[config.mk]
export PLATFORM = ihp-sg13g2
export DESIGN_NAME = mul_frame_accumulator
export DESIGN_NICKNAME = d
export VERILOG_FILES = /design/src/rtl/mul_frame_accumulator.sv
export SDC_FILE = /design/constraint.sdc
export NUM_CORES = 1
export LEC_CHECK = 0
export ABC_AREA = 1
export BUFFER_PORTS_ARGS = -buffer_cell sg13g2_buf_2
export CAP_MARGIN = 20
export CORE_UTILIZATION = 50
export DETAILED_ROUTE_END_ITERATION = 7
export PLACE_DENSITY_LB_ADDON = 0.2
export SETUP_SLACK_MARGIN = 0.05
export SLEW_MARGIN = 20
export SYNTH_ARGS = -nofsm -noshare
export SYNTH_HDL_FRONTEND = slang
export SYNTH_SLANG_ARGS = --single-unit
[constraint.sdc]
create_clock -name clk -period 1.2 [get_ports clk]
set_input_delay 0.12 -clock clk [delete_from_list [all_inputs] [get_ports clk]]
set_output_delay 0.12 -clock clk [all_outputs]
set_load 0.005 [all_outputs]
[src/rtl/mul_frame_accumulator.sv]
// Frame accumulator for the add-tree multiplier product stream: sums FRAME_LEN
// accepted products and holds the sum on a valid/ready port until the sink takes it.
module mul_frame_accumulator #(
  parameter int unsigned DATA_W    = 8,
  parameter int unsigned FRAME_LEN = 4,
  parameter int unsigned ACC_W     = 12,
  parameter int unsigned CNT_W     = 8
) (
  input  logic              clk,
  input  logic              rst_n,
  input  logic [DATA_W-1:0] prod_in,
  input  logic              prod_valid,
  output logic              prod_ready,
  input  logic              frame_clr,
  output logic [ACC_W-1:0]  acc_out,
  output logic              acc_valid,
  input  logic              acc_ready,
  output logic              acc_ovf,
  output logic [CNT_W-1:0]  sample_cnt
);

  typedef enum logic {
    ACCUM = 1'b0,
    HOLD  = 1'b1
  } state_t;

  state_t             state;
  state_t             state_nxt;
  logic [ACC_W-1:0]   acc;
  logic [ACC_W-1:0]   acc_nxt;
  logic [ACC_W-1:0]   acc_out_nxt;
  logic               ovf;
  logic               ovf_nxt;
  logic               acc_ovf_nxt;
  logic               acc_valid_nxt;
  logic [CNT_W-1:0]   cnt_nxt;
  logic [ACC_W:0]     sum;
  logic               accept;
  logic               last;

  // Ready depends on the state register only, so it never loops back through the source.
  assign prod_ready = (state == ACCUM);
  assign accept     = prod_valid & prod_ready;
  assign last       = (sample_cnt == CNT_W'(FRAME_LEN - 1));
  assign sum        = {1'b0, acc} + (ACC_W + 1)'(prod_in);

  always_comb begin
    state_nxt     = state;
    acc_nxt       = acc;
    ovf_nxt       = ovf;
    cnt_nxt       = sample_cnt;
    acc_out_nxt   = acc_out;
    acc_ovf_nxt   = acc_ovf;
    acc_valid_nxt = acc_valid;

    if (frame_clr) begin
      // Abort: drop any in-flight product and any pending result; acc_out/acc_ovf are left stale.
      state_nxt     = ACCUM;
      acc_nxt       = '0;
      ovf_nxt       = 1'b0;
      cnt_nxt       = '0;
      acc_valid_nxt = 1'b0;
    end else begin
      unique case (state)
        ACCUM: begin
          if (accept) begin
            if (last) begin
              acc_out_nxt   = sum[ACC_W-1:0];
              acc_ovf_nxt   = ovf | sum[ACC_W];
              acc_valid_nxt = 1'b1;
              state_nxt     = HOLD;
              acc_nxt       = '0;
              ovf_nxt       = 1'b0;
              cnt_nxt       = '0;
            end else begin
              acc_nxt = sum[ACC_W-1:0];
              ovf_nxt = ovf | sum[ACC_W];
              cnt_nxt = sample_cnt + 1'b1;
            end
          end
        end
        HOLD: begin
          if (acc_valid && acc_ready) begin
            acc_valid_nxt = 1'b0;
            state_nxt     = ACCUM;
          end
        end
        default: state_nxt = ACCUM;
      endcase
    end
  end

  always_ff @(posedge clk or negedge rst_n) begin
    if (!rst_n) begin
      state      <= ACCUM;
      acc        <= '0;
      ovf        <= 1'b0;
      sample_cnt <= '0;
      acc_out    <= '0;
      acc_ovf    <= 1'b0;
      acc_valid  <= 1'b0;
    end else begin
      state      <= state_nxt;
      acc        <= acc_nxt;
      ovf        <= ovf_nxt;
      sample_cnt <= cnt_nxt;
      acc_out    <= acc_out_nxt;
      acc_ovf    <= acc_ovf_nxt;
      acc_valid  <= acc_valid_nxt;
    end
  end

endmodule

Word level (Yosys, flattened, before mapping)
Index checks and enable logic that the tools add are counted.
{"block": "op_classes", "bitwise": 4, "reduce_logical": 5, "eq_ne": 5, "add_sub_neg": 2, "muxes": 22}
{"operator": "two-way mux 12 bit", "count": 4}
{"operator": "two-way mux 8 bit", "count": 4}
{"operator": "adder 12 x 8 -> 13 bit", "count": 1}
{"operator": "two-way mux 1 bit", "count": 12}
{"operator": "adder 8 x 1 -> 8 bit (second input constant)", "count": 1}
{"operator": "== test 8 x 2 -> 1 bit (second input constant)", "count": 1}
{"operator": "!= test 3 x 1 -> 1 bit (second input constant)", "count": 2}
{"operator": "one-hot mux 1 bit (2 select lines)", "count": 2}
{"operator": "AND reduction 4 bit", "count": 1}
{"operator": "!= test 3 x 2 -> 1 bit (second input constant)", "count": 1}
{"operator": "AND reduction 3 bit", "count": 1}
{"operator": "!= test 2 bit (second input constant)", "count": 1}
{"operator": "NOT 1 bit", "count": 2}
{"operator": "AND reduction 2 bit", "count": 1}
{"operator": "nonzero test 2 bit", "count": 1}
{"operator": "AND 1 bit", "count": 1}
{"operator": "logical AND 1 bit", "count": 1}
{"operator": "bitwise OR 1 bit", "count": 1}
{"block": "word_totals", "out_inout_bits": 23, "word_cells": 45, "ff_bits": 36, "input_bits": 13}

Logic depth before layout (Yosys ltp)
Gate-level depths: netlist of run 1.
{"block": "logic_depth", "word_depth": 6, "depth_mapped": 14, "ltp_nobuf": 14}

Worst setup path after synthesis of run 1
No wires, ideal clock.
{"block": "synth_path", "path_type": "register to register", "start": "reg acc[0]", "end": "reg acc_out[10]", "setup_ns": 0.118, "period_less_slack_ns": 1.255, "required_ns": 1.082, "path_stages_with_launch": 15, "t_arrival_ns": 1.138, "path_buffers": 0, "setup_slack_ns": -0.055, "cell_sequence": "dfrbpq_1 > nand2_2 > o21ai_1 > nand2_1 > nand2_2 > nand2_2 > nand3_1 > nand3_1 > nand2_1 > nand2_2 > nand2_2 > nand2_1 > o21ai_1 > nand3_1 > nand2_1"}
{"block": "synth_via", "elab_chain_cells": 1}
{"element": "start: declaration", "line_no": "29", "text": "logic [ACC_W-1:0] acc;"}
{"element": "start signal: assignment", "line_no": "104", "text": "acc <= acc_nxt;"}
{"element": "adder 12 x 8 -> 13 bit", "line_no": "45", "text": "assign sum = {1'b0, acc} + (ACC_W + 1)'(prod_in);"}
{"element": "end signal: assignment", "line_no": "107", "text": "acc_out <= acc_out_nxt;"}
{"element": "end: declaration", "line_no": "15", "text": "output logic [ACC_W-1:0] acc_out,"}
Every way passes these cells.
A chain may end at the register's enable or synchronous reset.

Worst setup path in the final report of run 1
{"block": "layout_path", "start": "reg acc[0]", "end": "reg acc_out[11]"}
Same word-level chain as after synthesis.

==> results of run 1 <==
## sequential cells by signal, summed over array words and instances (netlist names)
name / count
acc: 12
acc_valid: 1
sample_cnt: 8
state: 1
acc_ovf: 1
acc_out: 12
ovf: 1
## per-stage QoR
step,cells,hold slack [ns],power [W]
finish,293,0.07405,0.002834
global route,293,0.06842,0.002946
CTS,301,0.06036,0.002856
detailed placement,265,0.2921,0.002221
global placement,265,0.2843,0.002215
floorplan,205,0.2170,0.002048
## path summary, 6_finish.rpt
check / start / endpoint / slack [ns]
setup / recovery: acc[0]$_DFFE_PN0P_ / acc_out[11]$_DFFE_PN0P_ / -0.17
hold / removal: frame_clr / sample_cnt[5]$_DFFE_PN0P_ / 0.07
setup reg to reg: acc[0]$_DFFE_PN0P_ / acc_out[11]$_DFFE_PN0P_ / -0.17
hold reg to reg: acc_out[10]$_DFFE_PN0P_ / acc_out[10]$_DFFE_PN0P_ / 0.30
max in group asynchronous: rst_n / acc[1]$_DFFE_PN0P_ / 0.76
min in group asynchronous: rst_n / sample_cnt[2]$_DFFE_PN0P_ / 0.14
## cell families after synthesis
| family | share of synthesized area |
|---|---|
| AOI/OAI and AO/OA | 0.07756 |
| and+or+nand+nor | 0.2166 |
| DFF | 0.5385 |
| buffers and inverters | 0.05983 |
| muxes | 0.04986 |
| xor gates and xnor gates | 0.05762 |
## what timing repair did
action | CTS | global route
setup buffers | 28 | 7
gates resized for setup | 5 | 17
endpoints found under the setup margin | 17 | 29
hold endpoints to repair | 0 | 0
pin swaps | 6 | 15
## area by class of cell
cell class              count  area [um2]  area share
flip-flops and latches     36        1769      0.4265
clock buffers              12       152.4     0.03675
multi-input cells         135        1374      0.3311
repair buffers             77       667.7      0.1610
inverters                  29       163.3     0.03937
clock inverters             4       21.77    0.005249
## power by group
part	internal, W	switching [W]
registers	0.00180	0.0000440
logic	0.000197	0.000193
clock network	0.000313	0.000292
total	0.00231	0.000529
## critical path, stage by stage (launching register included)
cell and delay, ns:
dfrbpq_2 0.19, nand2_2 0.05, o21ai_1 0.14, nand2_1 0.10
nand2_2 0.04, nand2_2 0.05, nand3_1 0.05, nand3_1 0.10
nand2_1 0.07, nand2_2 0.06, nand2_2 0.06, nand4_1 0.15
nand2_1 0.09, nand3_1 0.08, nand2_1 0.04
## layout by cell type (no fill, tap or decap), types with 4 or more instances in the layout
cell,Yosys,final
o21ai_1,16,16
xnor2_1,7,7
nor2b_1,5,4
nor2_2,0,5
nand2_1,42,36
a21oi_1,6,6
nor3_1,6,4
nor2_1,12,7
inv_1,29,30
nand3_1,10,10
dfrbpq_1,36,33
buf_1,4,37
nand2_2,5,11
buf_2,1,39
xor2_1,6,6
buf_4,0,12
mux2_1,9,9
## per-layer routing
metal | GRT usage | part of all wire | up-vias
Metal1 | - | - | 856
Metal2 | 0.1809 | 0.57 | 652
Metal3 | 0.09243 | 0.41 | 26
Metal4 | 0 | 0.023 | 0
Metal5 | 0 | 0 | -
==> flow_metrics.tcl, run 1 <==
set metrics [dict create \
    status "finished, violations left" \
    violations "setup timing" \
    hold_buffers 0 \
    numPortBuffers 35 \
    synth_largest_area_cell "dfrbpq_1" \
    synth-seq-area-share 0.5385 \
    cts.path.max_buffers 2 \
    ys_seq_elements 36 \
    reg2reg_depth 14 \
    n_tap_cell 0 \
    tightestPinTransition_ns 0.2219 \
    grt_use_total 0.06536 \
    grt_pass1_wl_mm 9.813 \
    place_congestion 0.4929 \
    areaGrowthSynthToFinish_pct 26.65 \
    drt-wirelength-per-cell_um 20.17 \
    powerDensity_nw_per_um2 683.3 \
    clock_skew_ns 0.007680 \
    netlist_instances 205 \
    setup_ws_ns -0.1729 \
    wl_metal3_mm 2.429 \
    finalCritPeriodShare 1.144 \
    yosysTopAreaCellShare 0.5385 \
    io_pins 36 \
    wl_metal2_mm 3.344 \
    grt_overflow_total 0 \
    cts_buffers 9 \
    final-hold-violation-count 0 \
    synth.most_common_cell "nand2_1" \
    core_area_um2 6401 \
    final_area_um2 4148 \
    yosys-top-cells-count "42 x nand2_1, 36 x dfrbpq_1, 29 x inv_1" \
    drc 0 \
    cts_tree "done" \
    drt_iter0_markers 62 \
    syn-mean-instance-area_um2 15.98 \
    worst_ep_required_time_ns 1.31 \
    dp_hpwl_mm 4.263 \
    root_buffer "buf_4" \
    clk_latency_ns 0.23 \
    dr_wl_metal4_um 136 \
    fin_setup_tns_ns -1.600 \
    clk_pin_slew_ns 0.04 \
    vias_per_cell 5.235 \
    row_count 21 \
    max_cap_violations 0 \
    fin_crit_ns 1.373 \
    wl_mm 5.910 \
    ant_nets 0 \
    dieArea_um2 13440 \
    antenna_found_initial 0 \
    synth_area_leaders "dfrbpq_1 54%, nand2_1 9.3%, mux2_1 5.0%" \
    setup-violations-final 12 \
    synth_top_flop_cell "dfrbpq_1" \
    clock-sinks 36 \
    drive_above_1_share 0.2662 \
    min_path_type "in -> reg" \
    p_leak_nw 164.5 \
    rsz0062_at_grt "true" \
    grt_max_degree 9 \
    n_antenna_cell 0 \
    relSlewSlack 0.9115 \
    synthesis.area_um2 3275 \
    first_global_vias 1633 \
    fmax_mhz 728.4 \
    worstSetupEndpointType "register" \
    synth_warnings 1 \
    crit_type "reg -> reg" \
    final_max_slew_viol_count 0 \
    start_kind "register" \
    die_w_um 115.9 \
    start_util 0.5116 \
    fillCellCount 330 \
    ys_types 21 \
    vias 1534 \
    synth.net_count 218 \
    irDropWorstVdd_uv 5817 \
    cp_max_fo 4 \
    pre_cts_slack_ns -0.1138 \
    fin_util 0.6480 \
    cp.arrival_ns 1.48 \
    dr.pass1.iters 4 \
    die_h_um 115.9 \
    whs_path_depth 2 \
    h-tree-depth 3 \
    num-nets-final 301 \
    drv_fanout 0 \
    placed_area_um2 3818 \
]
No activity file was read; power rests on OpenSTA's default activity.
==> run 2, diff against run 1 <==
Settings changed: CELL_PAD_IN_SITES_DETAIL_PLACEMENT from default to 1, CELL_PAD_IN_SITES_GLOBAL_PLACEMENT from default to 1, CORE_UTILIZATION 50 to 39.
==> flow_metrics.tcl, run 2 (synthesis results as in run 1) <==
set metrics [dict create \
    status "finished, violations left" \
    violations "setup timing" \
    p_leak_nw 227.6 \
    die_h_um 126.6 \
    tightestPinTransition_ns 0.2234 \
    grt_use_total 0.06280 \
    grt_pass1_wl_mm 10.99 \
    crit_type "reg -> reg" \
    dp_hpwl_mm 5.126 \
    final-hold-violation-count 0 \
    powerDensity_nw_per_um2 678.2 \
    cpMaxStageDelayCell "dfrbpq_2" \
    place_congestion 0.4613 \
    cts_buffers 9 \
    first_global_vias 1698 \
    n_antenna_cell 0 \
    drc 0 \
    critPathMostFrequentCell "nand2_2" \
    final_common_cell "buf_2" \
    hold_end "sample_cnt[1]$_DFFE_PN0P_" \
    rr_startpoint "acc[0]$_DFFE_PN0P_" \
    mostFrequentLayoutCells "41 x buf_2, 36 x nand2_1, 33 x buf_1, 31 x inv_1, 30 x dfrbpq_1" \
    reg2reg_slack_ns -0.17 \
    finalCritPeriodShare 1.141 \
    rsz0062_at_grt "true" \
    vias_per_cell 5.357 \
    clock-sinks 36 \
    final_max_slew_viol_count 0 \
    dr.pass1.iters 4 \
    num-nets-final 302 \
    fmax_mhz 730.1 \
    setup-violations-final 12 \
    hold_start "frame_clr" \
    whs_path_depth 2 \
    row_count 23 \
    start_kind "register" \
    h-tree-depth 3 \
    rr_endpoint "ovf$_DFFE_PN0P_" \
    cts.path.max_buffers 2 \
    cp.arrival_ns 1.48 \
    numPortBuffers 35 \
    clk_pin_slew_ns 0.04 \
    n_tap_cell 0 \
    drv_fanout 0 \
    regArea_um2 1774 \
    die_w_um 126.6 \
    drt_iter0_markers 51 \
    io_pins 36 \
    core_area_um2 7929 \
    worst_ep_required_time_ns 1.31 \
    irDropWorstVdd_uv 5651 \
    grt_max_degree 9 \
    cp_max_fo 4 \
    wl_mm 6.645 \
    ant_nets 0 \
    placed_area_um2 3852 \
    fin_setup_tns_ns -1.378 \
    grt_overflow_total 0 \
    crit_family "simple AND/OR/NAND/NOR gates" \
    crit_path_max_incr_delay_ns 0.20 \
    vias 1559 \
    relSlewSlack 0.9109 \
    start_util 0.4130 \
    cp_num_buf_inv 1 \
    min_path_type "in -> reg" \
    setup_ws_ns -0.1696 \
    hold_buffers 0 \
    root_buffer "buf_4" \
    reg_top3 "acc: 12 flops, acc_out: 12 flops, sample_cnt: 8 flops" \
    antenna_found_initial 0 \
    areaGrowthSynthToFinish_pct 26.65 \
    reg2reg_depth 14 \
    cts_tree "done" \
    crit_chain "nand2_2, o21ai_1, nand2_1, nand2_2, nand2_2, nand3_1, nand3_1, nand2_1, nand2_2, nand2_2, nand4_1, buf_2, nand2b_2, nor2b_1" \
    dieArea_um2 16040 \
    multi_input_area_um2 1363 \
    drt-wirelength-per-cell_um 22.84 \
    worstSetupEndpointType "register" \
    max_cap_violations 0 \
    final_area_um2 4148 \
    drive_above_1_share 0.2715 \
    fin_crit_ns 1.370 \
    clock_skew_ns 0.005937 \
    clk_latency_ns 0.23 \
    fillCellCount 571 \
]
run 2: cell count changes in the layout (fill, tap and decap cells not counted):
cell | before | now
nor2_2 | 5 | 2
buf_1 | 37 | 33
nor2_1 | 7 | 10
inv_2 | 3 | 2
buf_8 | 1 | 3
inv_1 | 30 | 31
dfrbpq_1 | 33 | 30
dfrbpq_2 | 3 | 6
buf_4 | 12 | 10
buf_2 | 39 | 41
run 2: report_power, final:
part           internal [W]  switching, W  total [W]
Sequential          0.00180     0.0000435    0.00184
Combinational      0.000191      0.000194   0.000385
Clock              0.000285      0.000304   0.000589
run 2: worst reg2reg max path, delay by kind of cell (launching register included):
family | cells | stage delay, ns
and+or+nand+nor | 12 | 0.81
DFF | 1 | 0.20
AOI/OAI and AO/OA | 1 | 0.13
buffers and inverters | 1 | 0.13
run 2: worst max-delay path by stage:
stage | start | endpoint | slack, ns | cells past startpoint
3_5_place_dp | prod_in[0] | ovf$_DFFE_PN0P_ | -0.19 | 15
6_report | acc[0]$_DFFE_PN0P_ | ovf$_DFFE_PN0P_ | -0.17 | 14
2_1_floorplan | acc[0]$_DFFE_PN0P_ | acc[11]$_DFFE_PN0P_ | -0.04 | 14
4_1_cts | acc[0]$_DFFE_PN0P_ | ovf$_DFFE_PN0P_ | -0.20 | 14
5_1_grt | acc[0]$_DFFE_PN0P_ | acc_ovf$_DFFE_PN0P_ | -0.29 | 15
3_3_place_gp | prod_in[0] | ovf$_DFFE_PN0P_ | -0.11 | 15
run 2: final cells by class:
class / instances / area share
clock buffer: 9 / 0.03150
inverter: 29 / 0.03893
multi-input combinational: 135 / 0.3285
timing repair buffer: 78 / 0.1680
clock inverter: 4 / 0.005249
sequential: 36 / 0.4278
run 2: metrics by stage:
stage | std cells | util | worst slack [ns] | power (W) | hold WS (ns)
global placement | 271 | 0.4858 | -0.1081 | 0.002220 | 0.2828
global route | 291 | 0.5231 | -0.2940 | 0.002951 | 0.03565
floorplan | 205 | - | -0.03751 | 0.002048 | 0.2170
detailed placement | 271 | 0.4858 | -0.1913 | 0.002231 | 0.2835
finish | 291 | 0.5231 | -0.1696 | 0.002813 | 0.04535
CTS | 287 | 0.5103 | -0.2043 | 0.002834 | 0.03872
run 2: metal layers:
metal | up-vias | track usage | wire [um]
Metal1 | 853 | - | -
Metal2 | 693 | 0.1644 | 3737
Metal3 | 13 | 0.09515 | 2861
Metal4 | 0 | 0 | 46
Metal5 | - | 0 | 0
run 2: what timing repair did:
action,in CTS,in global routing
pin swaps,5,8
setup endpoints to repair,20,30
setup buffers,3,7
resized for setup,7,18
